--- config.mk ---
export PLATFORM = ihp-sg13g2
export DESIGN_NAME = cordic_arbiter
export DESIGN_NICKNAME = d
export VERILOG_FILES = /design/src/rtl/cordic_arbiter.sv
export SDC_FILE = /design/constraint.sdc
export NUM_CORES = 1
export LEC_CHECK = 0
export BUFFER_PORTS_ARGS = -buffer_cell sg13g2_buf_2
export CORE_MARGIN = 30
export CORE_UTILIZATION = 45
export CTS_BUF_LIST = sg13g2_buf_4
export CTS_CLUSTER_SIZE = 6
export DETAILED_ROUTE_END_ITERATION = 12
export PLACE_DENSITY = 0.89
export SKIP_CTS_REPAIR_TIMING = 1
export SKIP_LAST_GASP = 1
export SLEW_MARGIN = 10
export SYNTH_ARGS = -nofsm -noshare
export SYNTH_HDL_FRONTEND = slang
export SYNTH_SLANG_ARGS = --single-unit
export TNS_END_PERCENT = 20
--- constraint.sdc ---
create_clock -name clk -period 1.2 [get_ports clk]
set_input_delay 0.12 -clock clk [delete_from_list [all_inputs] [get_ports clk]]
set_output_delay 0.12 -clock clk [all_outputs]
set_load 0.02 [all_outputs]
--- src/rtl/cordic_arbiter.sv ---
// -----------------------------------------------------------------------------
// cordic_arbiter
//   Shares one CORDIC vectoring unit between four requesters. A round-robin
//   pointer picks the next requesting channel, its X/Y operands are latched and
//   presented to the CORDIC, the start pulse is issued once the unit is not
//   busy, and the result (or a timeout error) is returned to that channel.
//
// Ports
//   clk, rst_n              : clock (posedge), asynchronous active-low reset
//   req[3:0]                : request level per channel
//   x_req/y_req[63:0]       : four signed 16-bit operands, channel k at [16k+15:16k]
//   ack[3:0]                : one-hot pulse, cycle after operand capture
//   rsp_valid/rsp_err[3:0]  : one-hot completion / timeout pulses
//   rsp_angle/rsp_mag[15:0] : last CORDIC result, held until the next result
//   rsp_chan[1:0]           : channel of the last response, held
//   cordic_start            : one-cycle start pulse to the CORDIC
//   cordic_x/cordic_y[15:0] : captured operands, stable until next capture
//   cordic_angle/mag[15:0]  : CORDIC results
//   cordic_done, cordic_busy: CORDIC completion pulse and busy level
// -----------------------------------------------------------------------------
module cordic_arbiter #(
    parameter int TIMEOUT = 40
) (
    input  logic        clk,
    input  logic        rst_n,
    input  logic [3:0]  req,
    input  logic [63:0] x_req,
    input  logic [63:0] y_req,
    output logic [3:0]  ack,
    output logic [3:0]  rsp_valid,
    output logic [3:0]  rsp_err,
    output logic [15:0] rsp_angle,
    output logic [15:0] rsp_mag,
    output logic [1:0]  rsp_chan,
    output logic        cordic_start,
    output logic [15:0] cordic_x,
    output logic [15:0] cordic_y,
    input  logic [15:0] cordic_angle,
    input  logic [15:0] cordic_mag,
    input  logic        cordic_done,
    input  logic        cordic_busy
);

    typedef enum logic [1:0] {
        ST_IDLE  = 2'd0,
        ST_ISSUE = 2'd1,
        ST_WAIT  = 2'd2
    } state_t;

    // The counter value seen on the edge where it would reach TIMEOUT.
    localparam logic [7:0] TMO_LAST = 8'(TIMEOUT - 1);

    state_t      state_r;
    logic [1:0]  ptr_r;
    logic [1:0]  grant_r;
    logic [7:0]  tmo_cnt_r;
    logic [2:0]  pick_s;
    logic        pick_vld_s;
    logic [1:0]  pick_idx_s;

    // Round-robin search starting at p; returns {found, index}. Iterating from
    // the farthest offset down lets the nearest requester overwrite the result.
    function automatic logic [2:0] rr_pick(input logic [3:0] r, input logic [1:0] p);
        logic [2:0] res;
        logic [1:0] idx;
        res = 3'b000;
        for (int i = 3; i >= 0; i--) begin
            idx = p + i[1:0];
            if (r[idx]) begin
                res = {1'b1, idx};
            end else begin
                res = res;
            end
        end
        return res;
    endfunction

    assign pick_s     = rr_pick(req, ptr_r);
    assign pick_vld_s = pick_s[2];
    assign pick_idx_s = pick_s[1:0];

    // Arbitration FSM with all outputs registered; pulses default low each cycle.
    always_ff @(posedge clk or negedge rst_n) begin
        if (!rst_n) begin
            state_r      <= ST_IDLE;
            ptr_r        <= 2'd0;
            grant_r      <= 2'd0;
            tmo_cnt_r    <= 8'd0;
            ack          <= 4'b0000;
            rsp_valid    <= 4'b0000;
            rsp_err      <= 4'b0000;
            rsp_angle    <= 16'd0;
            rsp_mag      <= 16'd0;
            rsp_chan     <= 2'd0;
            cordic_start <= 1'b0;
            cordic_x     <= 16'd0;
            cordic_y     <= 16'd0;
        end else begin
            ack          <= 4'b0000;
            rsp_valid    <= 4'b0000;
            rsp_err      <= 4'b0000;
            cordic_start <= 1'b0;
            case (state_r)
                ST_IDLE: begin
                    if (pick_vld_s) begin
                        grant_r  <= pick_idx_s;
                        ptr_r    <= pick_idx_s + 2'd1;
                        cordic_x <= x_req[{pick_idx_s, 4'd0} +: 16];
                        cordic_y <= y_req[{pick_idx_s, 4'd0} +: 16];
                        ack      <= 4'b0001 << pick_idx_s;
                        state_r  <= ST_ISSUE;
                    end
                end
                ST_ISSUE: begin
                    // A stray done here belongs to nobody and is ignored.
                    if (!cordic_busy) begin
                        cordic_start <= 1'b1;
                        tmo_cnt_r    <= 8'd0;
                        state_r      <= ST_WAIT;
                    end
                end
                ST_WAIT: begin
                    // done is tested first so it wins over a simultaneous expiry.
                    if (cordic_done) begin
                        rsp_angle <= cordic_angle;
                        rsp_mag   <= cordic_mag;
                        rsp_chan  <= grant_r;
                        rsp_valid <= 4'b0001 << grant_r;
                        state_r   <= ST_IDLE;
                    end else begin
                        tmo_cnt_r <= tmo_cnt_r + 8'd1;
                        if (tmo_cnt_r == TMO_LAST) begin
                            rsp_chan <= grant_r;
                            rsp_err  <= 4'b0001 << grant_r;
                            state_r  <= ST_IDLE;
                        end
                    end
                end
                default: begin
                    state_r <= ST_IDLE;
                end
            endcase
        end
    end

endmodule

=== After elaboration in Yosys (flattened, before gate mapping) ===
Cells that the tools add are included.

* Flip-flop bits (word level): 93
* Input port bits: 168
* Word-level logic and storage cells: 72

* $add $sub $neg: 5
* $lt $le $gt $ge: 4
* Equal/unequal tests: 7
* Shift operators: 4
* Muxes and demuxes: 31
* Reduce and logical (&&, ||, !) cells: 8

{| class="wikitable"
|+ Operators with widths
! operator !! number
|-
| $shiftx A64 B7 Y16 || 2
|-
| $mux W4 || 7
|-
| $mux W8 || 2
|-
| $pmux W8 S2 || 1
|-
| $lt A2 B3 Y1 const B || 4
|-
| $mux W2 || 6
|-
| $mux W3 || 4
|-
| $add A8 B1 Y8 const B || 1
|-
| $bmux W1 S2 || 4
|-
| $eq A8 B6 Y1 const B || 1
|-
| $shl A1 B2 Y4 const A || 2
|-
| $mux W1 || 6
|-
| $ne A2 B2 Y1 const B || 3
|-
| $pmux W2 S3 || 1
|-
| $reduce_and A2 Y1 || 3
|-
| $reduce_and A3 Y1 || 2
|-
| $add A2 B1 Y2 const B || 2
|-
| $add A2 B2 Y2 const B || 2
|-
| $reduce_bool A2 Y1 || 2
|-
| $ne A3 B3 Y1 const B || 1
|-
| $eq A2 B1 Y1 const B || 1
|-
| $eq A2 B2 Y1 const B || 1
|-
| $logic_not A2 Y1 || 1
|}

=== Depth between registers and ports, before layout ===
Gate-level depths: netlist of the first run.

* Depth after elaboration: 10
* Depth in mapped cells: 9
* Gate-level depth less buffers: 5

=== Least setup slack after synthesis of the first run ===
No wires, ideal clock.

* Path kind: reg2reg
* From: register ptr_r[1]
* To: register cordic_x[15]
* Library setup time: 119 ps
* Arrival: 1037 ps
* Data required time: 1081 ps
* Slack: 44 ps
* Cell stages (with the launch flop): 10
* Path buffers: 4
* Cells stage by stage: dfrbpq_1 > buf_8 > inv_4 > a221oi_1 > buf_2 > and2_1 > buf_8 > buf_16 > mux2_1 > a21o_1

* Word-level cells in the longest chain between the ends: 8
* Elaborated cells on any way between the ends: 17
* Those cells by class: add/sub (3); shift (1); mux (12); reduce/logical (1)

{| class="wikitable"
|+ RTL lines
! what !! RTL line !! RTL
|-
| start: declaration || 54 || <nowiki>logic [1:0] ptr_r;</nowiki>
|-
| start signal: assignment || 107 || <nowiki>ptr_r <= pick_idx_s + 2'd1;</nowiki>
|-
| $add A2 B2 Y2 || 68 || <nowiki>idx = p + i[1:0];</nowiki>
|-
| $bmux W1 S2 || 69 || <nowiki>if (r[idx]) begin</nowiki>
|-
| $mux W1 (implied by the code) || 69 ||
|-
| $mux W3 (3 in a row) || 69 ||
|-
| $mux W3 (*) || 69 ||
|-
| $shiftx A64 B7 Y16 / $reduce_and A2 Y1 (equally long branches) || -- ||
|-
| end signal: assignment || 108 || <nowiki>cordic_x <= x_req[{pick_idx_s, 4'd0} +: 16];</nowiki>
|-
| end: declaration || 36 || <nowiki>output logic [15:0] cordic_x,</nowiki>
|}

Mark *: on every way between the ends. The rest lies on a longest branch, timed or not. The select of a mux whose other input is x is not followed.
A chain may end at the register's enable or synchronous reset.

=== Worst setup path after layout of the first run ===
Same ends and word-level chain as after synthesis.

==> results of run 1 <==
## kinds of logic (layout without fill, tap and decap cells)
family                 Yosys count  after routing
flip-flops                      93             93
XOR/XNOR                         6              6
buffers and inverters           77            404
AO/OA/AOI/OAI                  133            133
multiplexers                    56             56
AND/OR/NAND/NOR                133            133
## cells in the mapped netlist (4+ instances only)
cell type,n
dfrbpq_1,93
nor2_1,59
a21oi_1,57
mux2_1,56
inv_1,32
a21o_1,24
nand3_1,24
buf_2,20
o21ai_1,20
a221oi_1,16
a22oi_1,15
and3_1,12
buf_4,12
nand2_1,8
nand2b_1,7
buf_8,6
nor3_1,6
and2_1,4
buf_1,4
nor2b_1,4
xor2_1,4
## cell type report
cell class | count | area (sq um) | share of cell area
inverters | 33 | 185 | 0.0150
repair buffers | 351 | 3620 | 0.293
flip-flops and latches | 93 | 4560 | 0.369
clock inverters | 3 | 16.3 | 0.00132
clock buffers | 17 | 247 | 0.0200
multi-input cells | 328 | 3710 | 0.301
## sequential cells by signal, summed over array words and instances, names as in the netlist, 4 cells and up
name	cells
cordic_y	16
rsp_mag	16
rsp_angle	16
cordic_x	16
rsp_valid	4
rsp_err	4
ack	4
tmo_cnt_r	8
## metal layers
layer	wire, um	GRT usage
Metal5	0	0
Metal4	908	0.00436
Metal3	12100	0.133
Metal2	14500	0.200
## power breakdown
group	switching (mW)	total, mW	internal, mW
clock network	0.682	1.21	0.525
logic	2.99	5.81	2.82
registers	0.488	6.44	5.95
total	4.16	13.5	9.30
## path summary, 6_finish.rpt
path,from,endpoint,slack (ns),cells past startpoint
hold reg to reg,cordic_y[10],cordic_y[10],0.31,2
hold / removal,cordic_mag[13],rsp_mag[13],0.03,2
max in group asynchronous,rst_n,rsp_mag[3],0.66,3
setup reg to reg,ptr_r[1],cordic_x[15],-0.04,9
setup / recovery,ptr_r[1],cordic_x[15],-0.04,9
min in group asynchronous,rst_n,ptr_r[1],0.16,2
==> impl_metrics.yaml, run 1 <==
timing:
  hold_violations: 0
  rsz0062_at_grt: "yes"
  clock.fmax_ghz: 0.806
  maxSlewViolCount: 0
  setup_ws_ns: -0.0403
  relSlewSlack: 0.892
  fin_tns_setup_ns: -0.382
  finalSetupViolCount: 13
  tightestPinTransition_ns: 0.270
  hold_ws_ns: 0.0268
  timing.final.crit_share: 1.03
  drv_fanout: 1
  clock_skew_ns: 0.00817
  min_period_ns: 1.24
placement:
  placed_area_sq_um: 11500
  numPlacedInstances: 778
  io_buffers: 246
  post-place-ws_ns: -0.109
  gp_congestion: 0.615
  dp_hpwl_um: 22200
global_routing:
  antenna_found_initial: 0
  grt_max_degree: 17
  grt_pass1_vias: 4705
  gr-usage-all-layers: 0.0826
  grt_pass1_wl_um: 37100
  grt-ovfl-total: 0
clock_tree:
  h-tree-depth: 4
  cts_tree: "built"
  cts.sinks: 93
  cts-root-buf: "buf_4"
  cts.path.max_buffers: 2
  clk_latency_ns: 0.29
  clk_pin_slew_ns: 0.05
  numCtsBuffers: 17
flow_run:
  maxCapViolations: 0
pwr:
  p_leak_nw: 559
  total_power_mw: 13.5
  ir_worst_vdd_uv: 11300
  power_density_nw_per_um2: 1090
floorplanning:
  initial_utilization: 0.457
  die_area_sq_um: 40700
  num_rows: 37
  die_w_um: 202
  taps: 0
  core_sq_um: 19700
  fp.dieH_um: 202
  pin_count: 247
synth:
  synth_seq_cells: 93
  syn-mean-instance-area_sq_um: 18.1
  synthSimpleGateAreaFrac: 0.128
  syn_area_sq_um: 9030
  yosysTopAreaCellShare: 0.505
  synth-compound-area-share: 0.157
  yosysUniqueCellTypes: 31
  synth.area.mux_share: 0.113
  synth.area.top_cells: "dfrbpq_1 (50%), mux2_1 (11%), a21oi_1 (5.7%)"
  synth_nets: 666
  ys_seq_area_frac: 0.505
  ys_warn_count: 1
  synth_area_leader_cell: "dfrbpq_1"
  ys.flop_type: "dfrbpq_1"
  yosys.area_share.xor_xnor: 0.00965
  synth_comb_area_leader: "compound AO/OA/AOI/OAI gates"
  synth_cells: 498
setup_path:
  startpoint_type: "flip-flop"
  crit_arrival_ns: 1.41
  crit_chain: "buf_8 -> nor2b_2 -> a21o_1 -> a221oi_1 -> buf_2 -> buf_8 -> buf_16 -> nor2_2 -> a21o_1"
  endpoint_kind: "flip-flop"
  critPathKind: "flip-flop to flip-flop"
  required_ns: 1.37
  worst-path-buf-inv: 4
  max_stage_delay_ns: 0.23
  crit_fanout: 8
  cpMaxStageDelayCell: "dfrbpq_2"
  crit_family: "compound AO/OA/AOI/OAI gates"
run_status:
  status: "finished, violations left"
  violations: "fanout limit, setup timing"
drt:
  firstDrtPassIters: 4
  wl_per_cell_um: 33.3
  detailroute.via_count: 4792
  viasPerCell: 5.81
  drtIter0Drc: 276
  detail-route-antenna-nets: 0
  drc: 0
  totalWireLength_um: 27500
min_path:
  hold_path.class: "input pin to flip-flop"
cells_and_area:
  fin_nets: 992
  n_fill_cell: 992
  final_cell_mix: "buf_2 (261), dfrbpq_1 (91), mux2_1 (56)"
  drive_gt1_frac: 0.389
  stdcell_count: 825
  final_util: 0.625
  syn2layout_area_growth_pct: 36.7
  antenna_cells: 0
  mostFrequentLayoutCell: "buf_2"
  post-route-cell-area_sq_um: 12300
Power figures use the tool's default switching activity.
==> inputs of run 2 (changes only) <==
--- a/config.mk
+++ b/config.mk
@@ -8,3 +8,3 @@
 export BUFFER_PORTS_ARGS = -buffer_cell sg13g2_buf_2
-export CORE_MARGIN = 30
+export CORE_MARGIN = 18
 export CORE_UTILIZATION = 45
@@ -20,2 +20 @@
 export SYNTH_SLANG_ARGS = --single-unit
-export TNS_END_PERCENT = 20
--- a/constraint.sdc
+++ b/constraint.sdc
@@ -3,2 +3,2 @@
 set_output_delay 0.12 -clock clk [all_outputs]
-set_load 0.02 [all_outputs]
+set_load 0.01 [all_outputs]
==> impl_metrics.yaml, run 2 (synthesis results as in run 1) <==
clock_tree:
  h-tree-depth: 4
  clk_latency_ns: 0.29
  cts.sinks: 93
  cts.path.max_buffers: 2
  clk_pin_slew_ns: 0.05
  cts-root-buf: "buf_4"
  cts_tree: "built"
  numCtsBuffers: 17
global_routing:
  grt_pass1_wl_um: 33900
  grt-ovfl-total: 0
  gr-usage-all-layers: 0.0956
  grt_pass1_vias: 4703
  grt_max_degree: 17
  antenna_found_initial: 0
cells_and_area:
  fin_nets: 1006
  multiInputGateArea_sq_um: 3730
  stdcell_count: 839
  syn2layout_area_growth_pct: 38.5
  final_cell_mix: "buf_2 (273), dfrbpq_1 (91), a21oi_1 (56), mux2_1 (56), nor2_1 (45)"
  antenna_cells: 0
  mostFrequentLayoutCell: "buf_2"
  drive_gt1_frac: 0.405
  regArea_sq_um: 4560
  n_fill_cell: 962
floorplanning:
  core_sq_um: 19700
  die_w_um: 178
  initial_utilization: 0.457
  taps: 0
  pin_count: 247
  num_rows: 37
  die_area_sq_um: 31600
  fp.dieH_um: 178
timing:
  clock.fmax_ghz: 0.838
  hold_ws_ns: 0.0324
  clock_skew_ns: 0.00816
  relSlewSlack: 0.904
  timing.final.crit_share: 0.994
  tightestPinTransition_ns: 0.241
  finalSetupViolCount: 0
  maxSlewViolCount: 0
  drv_fanout: 1
  min_period_ns: 1.19
  rsz0062_at_grt: "yes"
  hold_violations: 0
drt:
  detailroute.via_count: 4830
  wl_metal2_um: 13400
  wl_per_cell_um: 29.0
  firstDrtPassIters: 4
  dr_wl_metal4_um: 689
  totalWireLength_um: 24300
  viasPerCell: 5.76
  drc: 0
  drtIter0Drc: 286
  detail-route-antenna-nets: 0
  metal3_length_um: 10200
setup_path:
  startpoint_type: "flip-flop"
  max_stage_delay_ns: 0.23
  crit_top_cell: "a21o_1"
  worstReg2RegEnd: "cordic_x[13]"
  crit_arrival_ns: 1.37
  endpoint_kind: "flip-flop"
  crit_chain: "buf_8 -> nor2b_2 -> a21o_1 -> a221oi_1 -> buf_4 -> buf_16 -> nor2_1 -> a21o_1"
  crit_end: "cordic_x[13]"
  r2r_cells: 8
  r2r_slack_ns: 0.007
  cp-startpoint: "ptr_r[1]"
  cpMaxStageDelayCell: "dfrbpq_2"
  critPathKind: "flip-flop to flip-flop"
  r2r-start: "ptr_r[1]"
  crit_fanout: 8
  required_ns: 1.38
placement:
  numPlacedInstances: 777
  gp_congestion: 0.600
  dp_hpwl_um: 19000
  io_buffers: 246
min_path:
  hold_path.class: "input pin to flip-flop"
flow_run:
  maxCapViolations: 0
pwr:
  p_leak_nw: 556
  ir_worst_vdd_uv: 7660
  power_density_nw_per_um2: 1040
run_status:
  status: "finished, violations left"
  violations: "fanout limit"
## run 2: changes by cell type in the layout (fill, tap and decap cells not counted), sizes merged
| cell | before | now |
|---|---|---|
| buf | 348 | 359 |
| dlygate4sd3 | 20 | 23 |
## run 2: worst min path at each step
stage / slack (ns) / endpoint / start / cells past startpoint
3_3_place_gp: 0.28 / cordic_x[11] / cordic_x[11] / 2
6_report: 0.03 / rsp_mag[2] / cordic_mag[2] / 2
4_1_cts: 0.002 / rsp_mag[7] / cordic_mag[7] / 2
2_1_floorplan: 0.22 / ack[0] / rst_n / 0
3_5_place_dp: 0.29 / cordic_x[11] / cordic_x[11] / 2
5_1_grt: 0.004 / rsp_angle[1] / cordic_angle[1] / 2
## run 2: routing by layer
metal / part of all wire / up-vias / GRT usage
Metal1: - / 2493 / -
Metal4: 0.028 / 0 / 0
Metal3: 0.42 / 115 / 0.145
Metal2: 0.55 / 2222 / 0.250
Metal5: 0 / - / 0
## run 2: stage by stage
stage          setup TNS [ns]  setup slack (ns)  utilization  power (mW)  instance area [sq um]
6_report                    0           0.00726        0.633        13.0                  12500
5_1_grt                -0.726           -0.0541        0.633        13.7                  12500
4_1_cts                -0.463           -0.0463        0.596        12.6                  11800
3_5_place_dp           -0.317           -0.0359        0.583        11.3                  11500
3_3_place_gp                0            0.0143        0.583        11.2                  11500
2_1_floorplan               0            0.0438            -        9.47                   9030
## run 2: final cells by class
class / instances / area share
Clock inverter: 3 / 0.00131
Inverter: 33 / 0.0148
Multi-Input combinational cell: 328 / 0.298
Sequential cell: 93 / 0.365
Clock buffer: 17 / 0.0197
Timing Repair Buffer: 365 / 0.301
## run 2: where the power goes
part           switching [mW]  total, mW  internal (mW)
clock network           0.686       1.21          0.525
registers               0.478       6.43           5.95
logic                    2.53       5.37           2.84
total                    3.69       13.0           9.31
## run 2: critical path: cells and delay by family (launching register included)
family / cells / cell delay (ns)
AND/OR/NAND/NOR: 2 / 0.07
buffers and inverters: 3 / 0.40
flip-flops: 1 / 0.23
AO/OA/AOI/OAI: 3 / 0.38
==> inputs of run 3 (changes only) <==
Settings changed: ABC_AREA set to 1.
==> impl_metrics.yaml, run 3 <==
floorplanning:
  initial_utilization: 0.460
  taps: 0
  die_area_sq_um: 31800
  core_sq_um: 19800
  pin_count: 247
  num_rows: 37
  fp.dieH_um: 178
  die_w_um: 178
drt:
  wl_metal2_um: 12300
  drtIter0Drc: 336
  wl_per_cell_um: 28.3
  totalWireLength_um: 25900
  viasPerCell: 5.62
  firstDrtPassIters: 4
  metal3_length_um: 12900
  drc: 0
  detail-route-antenna-nets: 0
  detailroute.via_count: 5152
  dr_wl_metal4_um: 674
timing:
  relSlewSlack: 0.913
  hold_violations: 0
  min_period_ns: 1.47
  finalSetupViolCount: 40
  setup_ws_ns: -0.265
  hold_ws_ns: 0.0337
  timing.final.crit_share: 1.22
  maxSlewViolCount: 0
  clock.fmax_ghz: 0.682
  drv_fanout: 1
  clock_skew_ns: 0.0115
  fin_tns_setup_ns: -7.65
  rsz0062_at_grt: "yes"
  tightestPinTransition_ns: 0.219
synth:
  ys_warn_count: 1
  syn-mean-instance-area_sq_um: 16.0
  ys.flop_type: "dfrbpq_1"
  synth_cells: 570
  synth_nets: 738
  synth_commonest_cells: "dfrbpq_1 (93), nor2b_1 (80), nand3_1 (74)"
  syn_area_sq_um: 9110
  yosysTopAreaCellShare: 0.500
  yosysMostFrequentCell: "dfrbpq_1"
  synth_seq_cells: 93
  synth_area_leader_cell: "dfrbpq_1"
  yosysUniqueCellTypes: 26
  ys_seq_area_frac: 0.500
  synth.area.top_cells: "dfrbpq_1 (50%), nor2b_1 (8.0%), nand3_1 (7.4%)"
cells_and_area:
  regArea_sq_um: 4560
  n_fill_cell: 974
  antenna_cells: 0
  final_util: 0.653
  syn2layout_area_growth_pct: 42.0
  multiInputGateArea_sq_um: 4120
  mostFrequentLayoutCell: "buf_2"
  drive_gt1_frac: 0.437
  fin_nets: 1084
  final_cell_mix: "buf_2 (273), dfrbpq_1 (90), nand3_1 (74)"
setup_path:
  startpoint_type: "flip-flop"
  crit_family: "simple AND/OR/NAND/NOR gates"
  required_ns: 1.37
  endpoint_kind: "flip-flop"
  crit_fanout: 8
  crit_chain: "buf_8 -> inv_8 -> nand2_2 -> nand2_2 -> and2_2 -> nor2_1 -> nand3_1 -> buf_2 -> buf_8 -> buf_2 -> nand4_1 -> nand3_1 -> nor2b_1 -> nor2b_1"
  max_stage_delay_ns: 0.20
  crit_arrival_ns: 1.64
  worst-path-buf-inv: 5
  cpMaxStageDelayCell: "dfrbpq_2"
  critPathKind: "flip-flop to flip-flop"
clock_tree:
  clk_latency_ns: 0.29
  cts.sinks: 93
  numCtsBuffers: 17
  cts.path.max_buffers: 2
  h-tree-depth: 4
  cts-root-buf: "buf_4"
  clk_pin_slew_ns: 0.05
  cts_tree: "built"
pwr:
  power_density_nw_per_um2: 1360
  p_leak_nw: 536
  total_power_mw: 17.6
  ir_worst_vdd_uv: 31700
run_status:
  violations: "fanout limit, setup timing"
  status: "finished, violations left"
global_routing:
  grt-ovfl-total: 0
  grt_pass1_vias: 5339
  grt_max_degree: 17
  antenna_found_initial: 0
  gr-usage-all-layers: 0.103
  grt_pass1_wl_um: 36600
min_path:
  hold_path.class: "input pin to flip-flop"
placement:
  post-place-ws_ns: -0.283
  io_buffers: 246
  gp_congestion: 0.635
  dp_hpwl_um: 21100
flow_run:
  maxCapViolations: 0
-- run 3: per-layer routing --
metal,GRT usage,share of wire,vias to the layer above
Metal5,0,0.00019,-
Metal4,0.00200,0.026,2
Metal3,0.186,0.50,131
Metal2,0.226,0.47,2361
Metal1,-,-,2658
-- run 3: cells by family after synthesis --
logic type	count (synthesis)	synth area share
mux	32	0.0637
flops	93	0.500
buf+inv	66	0.0631
xor+xnor	2	0.00319
compound gates	30	0.0311
simple gates	347	0.339
-- run 3: layout make-up --
cell class / instances / share of cell area
clock buffers: 17 / 0.0191
clock inverters: 3 / 0.00126
flip-flops and latches: 93 / 0.353
inverters: 28 / 0.0143
multi-input cells: 411 / 0.318
repair buffers: 365 / 0.294
-- run 3: per-stage QoR --
| step | instance area, sq um | instances |
|---|---|---|
| 3_3_place_gp | 12000 | 876 |
| 2_1_floorplan | 9130 | 570 |
| 3_5_place_dp | 12000 | 877 |
| 6_report | 12900 | 917 |
| 5_1_grt | 12900 | 917 |
| 4_1_cts | 12300 | 897 |
-- run 3: path summary, 6_finish.rpt --
| check | from | end | slack [ns] | depth (start not counted) |
|---|---|---|---|---|
| max | ptr_r[0] | cordic_y[7] | -0.27 | 14 |
| min reg2reg | grant_r[0] | rsp_err[2] | 0.30 | 1 |
| min in group asynchronous | rst_n | cordic_x[14] | 0.10 | 1 |
| max reg2reg | ptr_r[0] | cordic_y[7] | -0.27 | 14 |
| max in group asynchronous | rst_n | cordic_x[6] | 0.63 | 4 |
| min | cordic_angle[4] | rsp_angle[4] | 0.03 | 2 |
-- run 3: power by group --
group | total [mW] | switching [mW] | internal [mW]
Sequential | 6.53 | 0.453 | 6.08
Combinational | 9.89 | 4.77 | 5.12
Clock | 1.20 | 0.672 | 0.525
